==> src/rtl/fw_cfg_pkg.sv <==
// Shared state encoding, idle output levels and slot decode for the FW config-chain programmer.
package fw_cfg_pkg;

  typedef enum logic [2:0] {
    ST_IDLE,
    ST_SETUP,
    ST_SHIFT_LO,
    ST_SHIFT_HI,
    ST_LOAD
  } state_t;

  localparam logic CFG_LOAD_IDLE  = 1'b1;
  localparam logic RESET_NOT_IDLE = 1'b1;

  function automatic logic [3:0] slot_sel(input int unsigned idx);
    return 4'b0001 << idx;
  endfunction

endpackage

==> src/rtl/fw_cfg_tick.sv <==
// Loadable down-counter; o_tc is high while the count sits at zero, so a load of N-1 gives an N-cycle phase.
module fw_cfg_tick #(
  parameter int W = 4
) (
  input  logic         i_clk,
  input  logic         i_rst_n,
  input  logic         i_load,
  input  logic [W-1:0] i_len,
  output logic         o_tc
);

  logic [W-1:0] r_cnt;

  always_ff @(posedge i_clk or negedge i_rst_n) begin
    if (!i_rst_n) begin
      r_cnt <= '0;
    end else if (i_load) begin
      r_cnt <= i_len;
    end else if (r_cnt != '0) begin
      r_cnt <= r_cnt - 1'b1;
    end
  end

  assign o_tc = (r_cnt == '0);

endmodule

==> src/rtl/fw_cfg_chain_shifter.sv <==
// Serial programmer for the DUT configuration chain: shifts a word MSB first, captures config_out
// as readback, pulses config_load low; aborts cleanly if the FW slot is deselected mid-operation.
module fw_cfg_chain_shifter
  import fw_cfg_pkg::*;
#(
  parameter int FW_INDEX    = 1,
  parameter int CFG_WIDTH   = 256,
  parameter int CLK_DIV     = 8,
  parameter int LOAD_CYCLES = 16
) (
  input  logic                 fw_pl_clk1,
  input  logic                 fw_rst_n,
  input  logic [3:0]           fw_dev_id_enable,
  input  logic                 start,
  input  logic [CFG_WIDTH-1:0] cfg_wdata,
  output logic [CFG_WIDTH-1:0] cfg_rdata,
  output logic                 busy,
  output logic                 done,
  output logic                 err_not_sel,
  output logic                 err_abort,
  output logic                 fw_config_clk,
  output logic                 fw_config_in,
  output logic                 fw_config_load,
  output logic                 fw_reset_not,
  input  logic                 fw_config_out
);

  localparam int MAXDUR = (CLK_DIV > LOAD_CYCLES) ? CLK_DIV : LOAD_CYCLES;
  localparam int CW     = $clog2(MAXDUR);
  localparam int BW     = $clog2(CFG_WIDTH);
  localparam logic [CW-1:0] CDIV_M1  = CW'(CLK_DIV - 1);
  localparam logic [CW-1:0] LOAD_M1  = CW'(LOAD_CYCLES - 1);
  localparam logic [BW-1:0] LAST_BIT = BW'(CFG_WIDTH - 1);

  state_t               r_state;
  logic [CFG_WIDTH-1:0] r_shreg;
  logic [CFG_WIDTH-1:0] r_rb;
  logic [BW-1:0]        r_bit_cnt;
  logic                 w_sel;
  logic                 w_tc;
  logic                 w_tick_load;
  logic [CW-1:0]        w_tick_len;

  assign w_sel        = (fw_dev_id_enable == slot_sel(FW_INDEX));
  assign fw_reset_not = RESET_NOT_IDLE;

  // Every phase is (re)armed on the terminal cycle of the previous one; only LOAD has its own length.
  assign w_tick_load = (r_state == ST_IDLE) ? (start & w_sel) : w_tc;
  assign w_tick_len  = (r_state == ST_SHIFT_HI && r_bit_cnt == LAST_BIT) ? LOAD_M1 : CDIV_M1;

  fw_cfg_tick #(.W(CW)) u_tick (
    .i_clk   (fw_pl_clk1),
    .i_rst_n (fw_rst_n),
    .i_load  (w_tick_load),
    .i_len   (w_tick_len),
    .o_tc    (w_tc)
  );

  always_ff @(posedge fw_pl_clk1 or negedge fw_rst_n) begin
    if (!fw_rst_n) begin
      r_state        <= ST_IDLE;
      r_shreg        <= '0;
      r_rb           <= '0;
      r_bit_cnt      <= '0;
      cfg_rdata      <= '0;
      busy           <= 1'b0;
      done           <= 1'b0;
      err_not_sel    <= 1'b0;
      err_abort      <= 1'b0;
      fw_config_clk  <= 1'b0;
      fw_config_in   <= 1'b0;
      fw_config_load <= CFG_LOAD_IDLE;
    end else begin
      done <= 1'b0;
      if (r_state != ST_IDLE && !w_sel) begin
        r_state        <= ST_IDLE;
        r_bit_cnt      <= '0;
        busy           <= 1'b0;
        err_abort      <= 1'b1;
        fw_config_clk  <= 1'b0;
        fw_config_in   <= 1'b0;
        fw_config_load <= CFG_LOAD_IDLE;
      end else begin
        case (r_state)
          ST_IDLE: begin
            if (start && w_sel) begin
              r_shreg        <= cfg_wdata;
              r_bit_cnt      <= '0;
              err_not_sel    <= 1'b0;
              err_abort      <= 1'b0;
              busy           <= 1'b1;
              fw_config_load <= 1'b0;
              r_state        <= ST_SETUP;
            end else if (start) begin
              err_not_sel <= 1'b1;
            end
          end
          ST_SETUP: begin
            if (w_tc) begin
              fw_config_in <= r_shreg[CFG_WIDTH-1];
              r_state      <= ST_SHIFT_LO;
            end
          end
          ST_SHIFT_LO: begin
            if (w_tc) begin
              r_rb          <= {r_rb[CFG_WIDTH-2:0], fw_config_out};
              fw_config_clk <= 1'b1;
              r_state       <= ST_SHIFT_HI;
            end
          end
          ST_SHIFT_HI: begin
            if (w_tc) begin
              fw_config_clk <= 1'b0;
              r_shreg       <= {r_shreg[CFG_WIDTH-2:0], 1'b0};
              if (r_bit_cnt == LAST_BIT) begin
                fw_config_in <= 1'b0;
                r_state      <= ST_LOAD;
              end else begin
                // Next bit goes out on the falling edge so it is stable a full half-period before the rise.
                fw_config_in <= r_shreg[CFG_WIDTH-2];
                r_bit_cnt    <= r_bit_cnt + 1'b1;
                r_state      <= ST_SHIFT_LO;
              end
            end
          end
          ST_LOAD: begin
            if (w_tc) begin
              fw_config_load <= CFG_LOAD_IDLE;
              cfg_rdata      <= r_rb;
              done           <= 1'b1;
              busy           <= 1'b0;
              r_state        <= ST_IDLE;
            end
          end
          default: r_state <= ST_IDLE;
        endcase
      end
    end
  end

endmodule

==> config.mk <==
export PLATFORM = asap7
export DESIGN_NAME = fw_cfg_chain_shifter
export DESIGN_NICKNAME = d
export VERILOG_FILES = /design/src/rtl/fw_cfg_pkg.sv /design/src/rtl/fw_cfg_tick.sv /design/src/rtl/fw_cfg_chain_shifter.sv
export SDC_FILE = /design/constraint.sdc
export NUM_CORES = 1
export LEC_CHECK = 0
export ABC_AREA = 1
export BUFFER_PORTS_ARGS = -buffer_cell BUFx2_ASAP7_75t_R
export CAP_MARGIN = 25
export CORE_UTILIZATION = 35
export CORNER = WC
export DETAILED_ROUTE_END_ITERATION = 10
export PLACE_DENSITY_LB_ADDON = 0.3
export SYNTH_ARGS = -nofsm -noshare
export SYNTH_HDL_FRONTEND = slang
export SYNTH_SLANG_ARGS = --single-unit
==> constraint.sdc <==
# times in ps, capacitances in fF
create_clock -name fw_pl_clk1 -period 410 [get_ports fw_pl_clk1]
set_clock_uncertainty 5 [all_clocks]
set_input_delay 82 -clock fw_pl_clk1 [delete_from_list [all_inputs] [get_ports fw_pl_clk1]]
set_output_delay 82 -clock fw_pl_clk1 [all_outputs]
set_load 3 [all_outputs]
* Word-level counts from Yosys, hierarchy flattened
Cells that the tools add are included. W data, S select, Z words.
Storage, ports and cells: word-level logic and storage cells 100, bits in registers 790
Operators by class: eq/ne operators 14, reductions and logical operators 27, add/subtract/negate cells 2, mux-type cells 42, bitwise operators 2
Operators with widths (count):
- $mux W256 | 2
- $pmux W256 S2 | 1
- $mux W8 | 4
- $mux W3 | 7
- $mux W1 | 19
- $reduce_and A3 Y1 | 6
- $pmux W8 S2 | 1
- $pmux W3 S5 | 1
- $reduce_bool A3 Y1 | 5
- $mux W4 | 3
- $ne A3 B3 Y1 const B | 4
- $reduce_bool A2 Y1 | 5
- $add A8 B1 Y8 const B | 1
- $eq A8 B8 Y1 const B | 1
- $pmux W1 S2 | 4
- $reduce_and A4 Y1 | 2
- $eq A3 B2 Y1 const B | 2
- $reduce_and A5 Y1 | 1
- $eq A4 B2 Y1 const B | 1
- $logic_not A4 Y1 | 1
- $reduce_bool A4 Y1 | 1
- $sub A4 B1 Y4 const B | 1
- $eq A3 B1 Y1 const B | 1
- $eq A3 B3 Y1 const B | 1
- 10 further kinds | 12

* Longest topological paths before layout
Gate-level depths: netlist (run 1).
depth in word-level cells 5, depth in mapped cells 11, mapped depth without buffers 9

* Cells and area by module
Synthesis (run 1) repeated with hierarchy kept, for this count alone.
Second synthesis, totals: cells, all modules 4068, area total of the unflattened synthesis 616.311 sq um
Modules (own cells, without submodules):
- fw_cfg_chain_shifter | instances 1, cells an instance 4040, seq. area each 297.957 sq um, area an instance 612.433 sq um
- fw_cfg_tick | instances 1, cells an instance 28, seq. area each 1.516 sq um, area an instance 3.878 sq um

* Worst setup path before layout (run 1)
No wires, ideal clock.
path kind register -> register, start register r_bit_cnt[0], end register r_bit_cnt[0], buffers on the path 0, data required time 366.6 ps, cell stages (with the launch flop) 9, slack -42.4 ps, arrival time 409.0 ps, period minus slack after synthesis 452.4 ps, library setup time 38.4 ps, cells stage by stage DFFASRHQNx1 -> NOR2x1 -> NAND2x1 -> NOR2x1 -> NAND3x1 -> NOR2x2 -> INVx2 -> NAND2x2 -> OAI21x1
On the way: word-level cells in the longest chain between the ends 5
Ends and longest elaborated chain:
- start, declared | RTL line fw_cfg_chain_shifter.sv:38 | logic [BW-1:0] r_bit_cnt;
- start signal, assigned | RTL line fw_cfg_chain_shifter.sv:121 | r_bit_cnt <= r_bit_cnt + 1'b1;
- $add A8 B1 Y8 | RTL line fw_cfg_chain_shifter.sv:121
- $mux W8 | RTL line fw_cfg_chain_shifter.sv:115 | if (r_bit_cnt == LAST_BIT) begin
- $mux W8 | RTL line fw_cfg_chain_shifter.sv:112 | if (w_tc) begin
- $pmux W8 S2 | RTL line fw_cfg_chain_shifter.sv:84 | case (r_state)
- $mux W8 | RTL line fw_cfg_chain_shifter.sv:75 | if (r_state != ST_IDLE && !w_sel) begin
Several ways; a longest one is shown, not always the timed one. The select of a mux whose other input is x is not followed. A chain may end at the register's enable or synchronous reset.

* Worst setup path after layout (run 1)
start register r_state[1], end register r_shreg[186]
On the way: word-level cells in the longest chain between the ends 4
Ends and longest elaborated chain:
- start, declared | RTL line fw_cfg_chain_shifter.sv:35 | state_t r_state;
- start signal, assigned | RTL line fw_cfg_chain_shifter.sv:61 | r_state <= ST_IDLE;
- start signal, assigned | RTL line fw_cfg_chain_shifter.sv:76 | r_state <= ST_IDLE;
- start signal, assigned | RTL line fw_cfg_chain_shifter.sv:93 | r_state <= ST_SETUP;
- parallel branches: the longest is 4 deep, another holds $reduce_and A4 Y1
- end signal, assigned | RTL line fw_cfg_chain_shifter.sv:87 | r_shreg <= cfg_wdata;
- end signal, assigned | RTL line fw_cfg_chain_shifter.sv:114 | r_shreg <= {r_shreg[CFG_WIDTH-2:0], 1'b0};
- end, declared | RTL line fw_cfg_chain_shifter.sv:36 | logic [CFG_WIDTH-1:0] r_shreg;
Parallel ways; which one is timed is not known.

==> flow_summary_export.csv, run 1 <==
group,metric,value,unit
run_status,status,"complete, but fails checks",
run_status,violations,"setup timing",
worst_hold_path,hold_class,"primary input to asynchronous set/reset pin",
yosys,yosys.area_share.simple,17.86,%
worst_setup_path,crit_fanout,8,
worst_setup_path,crit_cells,11,
worst_setup_path,reg2reg_from,"r_state[1]$_DFFE_PN0P_",
power_and_ir_drop,seq_power_share,54.4,%
final_layout,finalInstanceArea,702.7,um2
clocking,clockRootBuffer,"BUFx8",
sta,setup_viol,860,
grt,gr-total-overflow,0,
sta,whs,12.21,ps
clocking,cts_sinks,790,
yosys,synthAdderAreaFrac,0,%
placement,gp_congestion,0.5577,
placement,placedInstanceArea,632.6,um2
power_and_ir_drop,p_comb_share,14.3,%
clocking,cts_buffers,47,
grt,grt_pass1_vias,34910,
grt,grt_max_degree,63,
yosys,synthArstFlopShare,100.0,%
clocking,cts_htree_levels,2,
drt,vias,38180,
power_and_ir_drop,powerDensity,6245,mW/mm2
yosys,ys_seq_area_share,54.90,%
power_and_ir_drop,leakage,8337,nW
sta,max_freq,2.093,GHz
final_layout,drive_gt1_share,24.19,%
worst_setup_path,start_kind,"register",
worst_setup_path,r2r_setup_slack,-68,ps
sta,slew_violations,0,
yosys,post-synth-top-count-cell,"DFFASRHQNx1",
floorplan,rows,145,
yosys,synthCells,3736,
clocking,clock_latency,157,ps
final_layout,area_growth,28.82,%
yosys,synth_area_leaders,"DFFASRHQNx1 55%, NOR2x1 13%, AO21x1 12%, OAI21x1 6.1%, NAND2x1 4.5%",
drt,dr.pass1.iters,4,
drt,drtIter0Drc,907,
worst_setup_path,cp_cell_sequence,"BUFx6f, BUFx6f, NAND3x2, OR3x1, AOI21x1, BUFx10, BUFx12f, BUFx12f, BUFx12f, NAND2x2, OAI21x1",
yosys,synth_comb_area_leader,"compound AO/OA/AOI/OAI gates",
grt,grt_usage,8.411,%
yosys,ys.flop_type,"DFFASRHQNx1",
sta,worst_slack,-67.87,ps
floorplan,io_pins,528,
worst_setup_path,path_delay_family,"buffers and inverters",
final_layout,register_area,299.5,um2
worst_setup_path,critical_path_class,"register to register",
worst_setup_path,cpMostUsedCell,"BUFx12f",
placement,pre_cts_slack,-70.86,ps
yosys,syn_avg_cell_area,0.1460,um2
yosys,synth_top_area_share,54.90,%
worst_setup_path,cp.required,511,ps
yosys,yosys.area_share.xor_xnor,0.05880,%
floorplan,core-area,0.001543,mm2
yosys,synth_compound_area_share,18.70,%
final_layout,antenna_cells,0,
worst_setup_path,reg2reg_to,"r_shreg[186]$_DFFE_PN0P_",
worst_setup_path,arrival,579,ps
clocking,path_clk_slew,25,ps
grt,grt_pass1_wl,18.84,mm
floorplan,die_area,0.001720,mm2
drt,remaining_drc_errors,0,
worst_setup_path,path_buf_inv,6,
final_layout,final_util,45.53,%
floorplan,fp.dieH,41.48,um
drt,wl_per_cell,2.097,um
power_and_ir_drop,switchingPower,1.252,mW
final_layout,finalNetCount,5807,
yosys,ys_top_cells_by_count,"790 x DFFASRHQNx1, 786 x NOR2x1, 773 x AO21x1",
sta,rsz0062_at_grt,"yes",
power_and_ir_drop,power.share.switching,28.53,%
clocking,clock_path_buffers,3,
sta,period_minus_slack,477.9,ps
placement,io_buffers,526,
placement,place_inst,5420,
yosys,yosysWarningCount,1,
drt,routed_wl,12.46,mm
worst_setup_path,cp-startpoint,"r_state[1]$_DFFE_PN0P_",
power_and_ir_drop,internal_power,3.128,mW
floorplan,start_util,35.34,%
drt,ant_nets,0,
floorplan,die_w,41.48,um
job,cap_viol_max_count,0,
yosys,synth_largest_area_cell,"DFFASRHQNx1",
worst_setup_path,reg2reg_depth,11,
sta,slew_headroom,29.86,%
yosys,ys_types,27,
worst_setup_path,end_kind,"register",
sta,worst_pin_slew,224.5,ps
drt,via_per_inst,6.425,
power_and_ir_drop,clockPowerShare,31.3,%
yosys,synth-seq-cells,790,
worst_setup_path,endpoint,"r_shreg[186]$_DFFE_PN0P_",
power_and_ir_drop,peakVddDrop,3.686,mV
final_layout,multi_input_area,202.1,um2
final_layout,fin_cells,5943,
yosys,syn_area,545.5,um2
placement,post-dp-hpwl,8.737,mm
sta,final-hold-violation-count,0,
clocking,cts_tree,"done",
final_layout,n_fill_cell,7540,
worst_setup_path,cpMaxStageDelayCell,"DFFASRHQNx1",
sta,timing.final.crit_share,116.6,%
worst_setup_path,cpPeakStageDelay,94,ps
cell type report:
cell class,instances,area share (%)
tie cells,791,4.924
inverters,544,3.395
flip-flops and latches,790,42.62
clock inverters,20,0.4088
multi-input cells,2171,28.76
clock buffers,66,2.434
well taps,363,1.506
repair buffers,1198,15.95
per-stage QoR:
step | TNS, ps | total power, mW
global placement | -38857 | 2.979
global route | -52813 | 4.529
finish | -35084 | 4.389
CTS | -41395 | 4.407
floorplan | -19710 | 2.821
detailed placement | -42322 | 2.992
sequential cells by signal, summed over array words and instances, names as in the netlist:
register / cells
r_bit_cnt: 8
u_tick.r_cnt: 4
err_abort: 1
done: 1
err_not_sel: 1
r_shreg: 256
r_rb: 256
r_state: 3
busy: 1
fw_config_clk: 1
cfg_rdata: 256
fw_config_load: 1
fw_config_in: 1
per-layer routing:
layer	GRT usage, %	routed length, um	part of all wire, %	vias up
M1	-	-	-	14380
M2	20.05	4832	39	21420
M3	17.33	6149	49	1961
M4	1.851	1015	8.1	428
M5	1.914	462	3.7	2
M6	0.01082	1	0.0080	0
M7	0	0	0	-
worst min-delay path by stage:
stage / cells after the start / start / end / slack [ps]
2_1_floorplan: 0 / fw_rst_n / fw_config_load$_DFFE_PN1P_ / 34
3_3_place_gp: 1 / fw_config_load$_DFFE_PN1P_ / fw_config_load$_DFFE_PN1P_ / 77
3_5_place_dp: 1 / fw_config_load$_DFFE_PN1P_ / fw_config_load$_DFFE_PN1P_ / 78
4_1_cts: 5 / cfg_wdata[230] / r_shreg[230]$_DFFE_PN0P_ / 0.1
5_1_grt: 5 / cfg_wdata[237] / r_shreg[237]$_DFFE_PN0P_ / 0.03
6_report: 3 / fw_rst_n / r_shreg[226]$_DFFE_PN0P_ / 12
cell families (layout without fill, tap and decap cells):
group           after synthesis  in the layout
other cells                   1            791
compound gates             1068           1068
xor+xnor                      2              2
buf+inv                     774           1828
flops                       790            790
simple gates               1101           1101
worst min-delay path, cell delays in order:
cell,delay (ps)
BUFx2,20
BUFx8,42
BUFx3,50
repair_timing:
action,CTS,global route
cloned,23,18
pin swaps,5,9
setup buffers,16,26
endpoints found under the setup margin,1043,1047
resized for setup,176,111
hold buffers,354,3
hold endpoints to repair,320,3
power by group through the flow:
| stage | Combinational [mW] | Sequential (mW) | Clock, mW |
|---|---|---|---|
| after floorplan | 0.423 | 2.40 | 0 |
| after global placement | 0.556 | 2.42 | 0 |
| after detailed placement | 0.566 | 2.43 | 0 |
| after CTS | 0.619 | 2.39 | 1.40 |
| after global routing | 0.667 | 2.41 | 1.45 |
| final | 0.627 | 2.39 | 1.37 |
cells in the final DEF, fill, tap and decap left out, drive strengths merged:
master        n
XOR2          1
NOR2        791
BUF        1264
NAND2       285
CKINVDC       3
AO21        773
AND3          5
OR3           7
OA21          3
OAI21       283
XNOR2         1
NAND3         5
AND2          7
INV         561
AOI21         8
DFFASRHQN   790
AND4          1
OA22          1
TIEHI       791
(Power assumes the default switching activity.)
==> inputs of run 2 (changes only) <==
--- a/config.mk
+++ b/config.mk
@@ -11,7 +11,9 @@
 export CORE_UTILIZATION = 35
 export CORNER = WC
 export DETAILED_ROUTE_END_ITERATION = 10
-export PLACE_DENSITY_LB_ADDON = 0.3
+export PLACE_DENSITY = 0.64
 export SYNTH_ARGS = -nofsm -noshare
 export SYNTH_HDL_FRONTEND = slang
+export SYNTH_HIERARCHICAL = 1
+export SYNTH_MINIMUM_KEEP_SIZE = 0
 export SYNTH_SLANG_ARGS = --single-unit
==> run 2 against run 1 <==
  * The run still ends with setup timing unresolved
  * Sequential share of layout area is 4.4 points lower
  * Synthesized cell count is 8.9% higher
  * Sequential power is 11% higher
  * Synthesized area is 13% higher
  * Largest power group is now combinational cells
  * Wire length is 11% higher
  * First-iteration DRC count is 1.2% lower
  * Final cell count is 7.0% higher
==> flow_summary_export.csv, run 2 <==
group,metric,value,unit
run_status,status,"complete, but fails checks",
run_status,violations,"setup timing",
clocking,cts_buffers,47,
sta,worst_pin_slew,202.0,ps
yosys,synthCells,4068,
sta,rsz0062_at_grt,"yes",
grt,grt_usage,8.268,%
power_and_ir_drop,leakage,8611,nW
sta,slew_violations,0,
yosys,synth_area_leaders,"DFFASRHQNx1 49%, OAI21x1 10%, NAND2x1 8.7%, AO21x1 7.3%, NAND3x1 6.9%",
drt,dr.pass1.iters,4,
grt,grt_pass1_vias,38690,
drt,wl_m4,1.035,mm
sta,whs,12.24,ps
worst_setup_path,arrival,600,ps
final_layout,fin_cells,6357,
final_layout,final_common_cell,"BUFx2",
floorplan,die_w,43.96,um
floorplan,core-area,0.001754,mm2
clocking,path_clk_slew,24,ps
drt,wl_m2,4.971,mm
yosys,ys_seq_area_share,48.59,%
sta,worst_slack,-81.64,ps
drt,ant_nets,0,
job,cap_viol_max_count,0,
yosys,ys.flop_type,"DFFASRHQNx1",
floorplan,die_area,0.001933,mm2
floorplan,io_pins,528,
power_and_ir_drop,powerDensity,8865,mW/mm2
power_and_ir_drop,clockPowerShare,20.1,%
power_and_ir_drop,power.share.switching,36.99,%
worst_setup_path,cp.required,519,ps
final_layout,n_fill_cell,8205,
worst_hold_path,hold_class,"primary input to register",
yosys,yosysWarningCount,33,
worst_setup_path,cp_cell_sequence,"BUFx3, NAND2x2, NAND2x2, AND3x4, BUFx6f, BUFx12f, BUFx6f, BUFx3, OAI21x1",
yosys,synth-seq-cells,790,
worst_setup_path,critical_path_class,"register to register",
worst_setup_path,end_kind,"register",
final_layout,antenna_cells,0,
power_and_ir_drop,power.total,6.942,mW
placement,gp_congestion,0.5684,
grt,grt_pass1_wl,21.03,mm
worst_setup_path,reg2reg_depth,9,
clocking,cts_sinks,790,
yosys,synth_largest_area_cell,"DFFASRHQNx1",
final_layout,layout_common_cells,"1000 x BUFx2, 794 x TIEHIx1, 790 x DFFASRHQNx1, 603 x NAND2x1, 546 x INVx1",
power_and_ir_drop,seq_power_share,38.2,%
clocking,clock_path_buffers,3,
sta,slew_headroom,36.86,%
drt,vias,41980,
power_and_ir_drop,peakVddDrop,3.958,mV
final_layout,drive_gt1_share,27.91,%
final_layout,largestRegisters,"cfg_rdata: 256 flops, r_rb: 256 flops, r_shreg: 256 flops",
sta,period_minus_slack,491.6,ps
clocking,clockRootBuffer,"BUFx8",
drt,via_per_inst,6.603,
floorplan,rows,155,
sta,setup_viol,911,
worst_hold_path,whs_path_depth,5,
drt,routed_wl,13.86,mm
drt,drtIter0Drc,896,
yosys,ys_types,30,
drt,dr_wl_m3,7.278,mm
worst_setup_path,cpPeakStageDelay,102,ps
drt,remaining_drc_errors,0,
floorplan,start_util,35.14,%
drt,wl_per_cell,2.181,um
power_and_ir_drop,switchingPower,2.568,mW
worst_setup_path,cpMaxStageDelayCell,"DFFASRHQNx1",
sta,max_freq,2.034,GHz
placement,pre_cts_slack,-102.8,ps
clocking,clock_latency,160,ps
placement,post-dp-hpwl,9.855,mm
worst_setup_path,crit_fanout,15,
placement,io_buffers,526,
power_and_ir_drop,internal_power,4.366,mW
worst_setup_path,start_kind,"register",
yosys,post-synth-top-count-cell,"DFFASRHQNx1",
yosys,synth_top_area_share,48.59,%
worst_setup_path,r2r_setup_slack,-82,ps
sta,final-hold-violation-count,0,
yosys,syn_avg_cell_area,0.1515,um2
clocking,cts_tree,"done",
final_layout,area_growth,27.06,%
clocking,cts_htree_levels,2,
grt,gr-total-overflow,0,
placement,place_inst,5841,
sta,timing.final.crit_share,119.9,%
floorplan,fp.dieH,43.96,um
power_and_ir_drop,p_comb_share,41.7,%
yosys,syn_area,616.3,um2
final_layout,finalNetCount,6199,
grt,grt_max_degree,55,
yosys,ys_top_cells_by_count,"790 x DFFASRHQNx1, 613 x NAND2x1, 550 x INVx1",
sta,finalSetupTns,-43803,ps
yosys,synthArstFlopShare,100.0,%
[run 2: cell count changes after synthesis, sizes merged, moves of 3 or more]
cell / before / now
OAI21: 283 / 542
NOR2: 791 / 280
NOR3: 0 / 3
BUF: 230 / 288
INV: 544 / 551
NAND2: 285 / 802
AO21: 773 / 517
NAND3: 5 / 264
[run 2: layout make-up]
cell class	instances	area [um2]	area share [%]
Inverter	551	24.20	3.091
Clock buffer	71	17.83	2.277
Tap cell	388	11.31	1.445
Clock inverter	12	2.522	0.3221
Timing Repair Buffer	1313	125.6	16.04
Multi-Input combinational cell	2438	267.4	34.14
Tie cell	794	34.73	4.435
Sequential cell	790	299.5	38.24
[run 2: per-stage QoR]
stage                     utilization, %  instance area [um2]
after floorplan                        -                661.0
after global placement             40.58                711.7
after detailed placement           40.58                711.7
after CTS                          43.78                767.7
after global routing               44.65                783.1
final                              44.65                783.1
[run 2: routing by layer]
metal  track usage (%)  up-vias
M1                   -    15650
M2               18.84    23840
M3               17.78     2026
M4               1.463      466
M5               2.187        2
M6             0.02213        2
M7                   0        -
[run 2: power groups by stage]
stage | logic [mW] | registers [mW] | clock network [mW]
after floorplan | 2.38 | 2.64 | 0
after global placement | 2.46 | 2.68 | 0
after detailed placement | 2.49 | 2.68 | 0
after CTS | 2.75 | 2.65 | 1.42
after global routing | 3.04 | 2.68 | 1.47
final | 2.90 | 2.65 | 1.39
[run 2: timing repair]
action	in CTS	in global routing
hold buffers	328	2
hold endpoints to repair	295	2
setup buffers	24	43
setup endpoints to repair	1047	1052
cloned	16	24
gates resized for setup	148	185
pin swaps	7	53
[run 2: worst paths after layout]
kind	start	to
setup reg to reg	r_state[2]$_DFFE_PN0P_	cfg_rdata[232]$_DFFE_PN0P_
min in group asynchronous	fw_rst_n	r_rb[249]$_DFFE_PN0P_
setup / recovery	r_state[2]$_DFFE_PN0P_	cfg_rdata[232]$_DFFE_PN0P_
hold / removal	cfg_wdata[70]	r_shreg[70]$_DFFE_PN0P_
hold reg to reg	r_rb[95]$_DFFE_PN0P_	r_rb[95]$_DFFE_PN0P_
max in group asynchronous	fw_rst_n	r_shreg[60]$_DFFE_PN0P_
[run 2: kinds of logic after synthesis]
kind of cell | Yosys count | synth area share, %
and+or+nand+nor | 1367 | 24.42
AOI/OAI and AO/OA | 1070 | 17.83
buffers and inverters | 839 | 9.139
DFF | 790 | 48.59
other | 2 | 0.01419
[run 2: worst max-delay path: cells and delay by family, from the launching register on]
family,cells,cell delay (ps)
buffers and inverters,5,198
and+or+nand+nor,3,110
DFF,1,102
AOI/OAI and AO/OA,1,23
==> inputs of run 3 (changes only) <==
--- a/config.mk
+++ b/config.mk
@@ -8,9 +8,11 @@
 export ABC_AREA = 1
 export BUFFER_PORTS_ARGS = -buffer_cell BUFx2_ASAP7_75t_R
 export CAP_MARGIN = 25
+export CORE_ASPECT_RATIO = 1.5
 export CORE_UTILIZATION = 35
 export CORNER = WC
 export DETAILED_ROUTE_END_ITERATION = 10
+export GPL_TIMING_DRIVEN = 0
 export PLACE_DENSITY = 0.64
 export SYNTH_ARGS = -nofsm -noshare
 export SYNTH_HDL_FRONTEND = slang
==> run 3 against run 2 <==
  * The flow still finishes with violations (setup timing)
  * Non-clock buffer count is 340 lower
  * Clock power is 19% higher
  * Global-route usage is 0.38 points higher
  * Hold slack better by 3.1 ps
  * Largest power group unchanged
  * Design area is 1.7% lower
==> flow_summary_export.csv, run 3 (synthesis gave the netlist of run 2 again) <==
group,metric,value,unit
run_status,status,"complete, but fails checks",
run_status,violations,"setup timing",
sta,rsz0062_at_grt,"yes",
worst_setup_path,start_kind,"register",
floorplan,fp.dieH,53.39,um
placement,io_buffers,526,
drt,ant_nets,0,
final_layout,finalNetCount,5855,
drt,dr.pass1.iters,4,
sta,slew_headroom,43.97,%
final_layout,antenna_cells,0,
sta,setup_viol,913,
job,cap_viol_max_count,0,
placement,gp_congestion,0.5667,
clocking,clock_path_buffers,3,
final_layout,largestRegisters,"cfg_rdata: 256 flops, r_rb: 256 flops, r_shreg: 256 flops",
drt,remaining_drc_errors,0,
drt,drtIter0Drc,799,
floorplan,io_pins,528,
placement,pre_cts_slack,-179.0,ps
power_and_ir_drop,power.total,7.138,mW
worst_setup_path,critical_path_class,"register to register",
final_layout,drive_gt1_share,23.37,%
power_and_ir_drop,peakVddDrop,4.613,mV
grt,grt_usage,8.653,%
final_layout,final_common_cell,"TIEHIx1",
power_and_ir_drop,powerDensity,9278,mW/mm2
final_layout,layout_common_cells,"794 x TIEHIx1, 790 x DFFASRHQNx1, 668 x BUFx2, 609 x NAND2x1, 546 x INVx1",
placement,post-dp-hpwl,10.43,mm
drt,routed_wl,14.01,mm
floorplan,rows,190,
worst_setup_path,cp.required,495,ps
grt,gr-total-overflow,0,
clocking,cts_htree_levels,2,
grt,grt_pass1_wl,21.59,mm
sta,worst_pin_slew,179.3,ps
grt,grt_pass1_vias,38440,
sta,timing.final.crit_share,120.3,%
sta,whs,15.38,ps
sta,final-hold-violation-count,0,
sta,max_freq,2.027,GHz
floorplan,die_area,0.001936,mm2
floorplan,die_w,36.26,um
sta,slew_violations,0,
clocking,cts_sinks,790,
drt,via_per_inst,6.545,
clocking,cts_buffers,44,
floorplan,start_util,35.09,%
clocking,cts_tree,"done",
floorplan,core-area,0.001756,mm2
grt,grt_max_degree,68,
clocking,clock_latency,130,ps
sta,worst_slack,-83.22,ps
final_layout,area_growth,24.84,%
final_layout,register_area,299.5,um2
worst_setup_path,crit_fanout,12,
drt,vias,39940,
clocking,path_clk_slew,22,ps
drt,wl_per_cell,2.296,um
clocking,clockRootBuffer,"BUFx16f",
sta,period_minus_slack,493.2,ps
power_and_ir_drop,leakage,8417,nW
final_layout,n_fill_cell,8452,
worst_hold_path,hold_class,"primary input to register",
worst_setup_path,end_kind,"register",
worst_setup_path,arrival,578,ps
final_layout,multi_input_area,266.4,um2
==> run 3: area by class of cell <==
| class | count | area share, % |
|---|---|---|
| inverter | 551 | 3.146 |
| timing repair buffer | 686 | 7.557 |
| clock inverter | 21 | 0.5230 |
| multi-input combinational | 2437 | 34.63 |
| clock buffer | 60 | 2.814 |
| sequential | 790 | 38.92 |
| tap | 476 | 1.804 |
| buffer | 287 | 6.092 |
| tie | 794 | 4.514 |
==> run 3: final timing paths <==
check	start	endpoint	slack (ps)	cells past startpoint
max	r_state[1]$_DFFE_PN0P_	r_shreg[157]$_DFFE_PN0P_	-83	9
min	cfg_wdata[223]	r_shreg[223]$_DFFE_PN0P_	15	4
max reg2reg	r_state[1]$_DFFE_PN0P_	r_shreg[157]$_DFFE_PN0P_	-83	9
min reg2reg	r_rb[108]$_DFFE_PN0P_	r_rb[108]$_DFFE_PN0P_	76	1
max in group asynchronous	fw_rst_n	cfg_rdata[3]$_DFFE_PN0P_	-56	7
min in group asynchronous	fw_rst_n	r_shreg[104]$_DFFE_PN0P_	21	3
==> run 3: routing by layer <==
metal / vias to the layer above / routed length [um] / global-route usage (%)
M7: - / 0 / 0
M6: 0 / 0 / 0
M5: 0 / 462 / 1.941
M4: 300 / 1402 / 2.778
M3: 1912 / 6793 / 17.24
M2: 22770 / 5353 / 20.54
M1: 14960 / - / -
==> run 3: worst max-delay path, stage by stage, from the launching register on <==
cell and delay [ps]:
DFFASRHQNx1 118, AND2x4 51, BUFx2 32, OAI21x1 28, NOR2x2 30, BUFx12f 35, BUFx12f 43, BUFx6f 34
AO21x1 40, NAND2x2 20
==> run 3: metrics by stage <==
step	utilization, %	setup TNS, ps	area (um2)	cells
global placement	40.61	-1968780	713.2	5862
detailed placement	40.96	-115651	719.3	5876
global route	43.81	-67760	769.4	6102
finish	43.81	-54985	769.4	6102
floorplan	-	-50458	661.0	4860
CTS	43.75	-47613	768.4	6100
==> run 3: what timing repair did <==
item                       CTS  global route
pin swaps                   30            17
hold endpoints to repair   219             0
setup buffers               27             1
setup endpoints to repair  818           954
resized for setup          319            18
cloned                      16             1
hold buffers               101             0
==> run 3: report_power, final <==
part           switching (mW)  internal [mW]  total [mW]
sequential              0.308           2.33        2.64
clock                   0.684          0.965        1.65
combinational            1.57           1.27        2.85
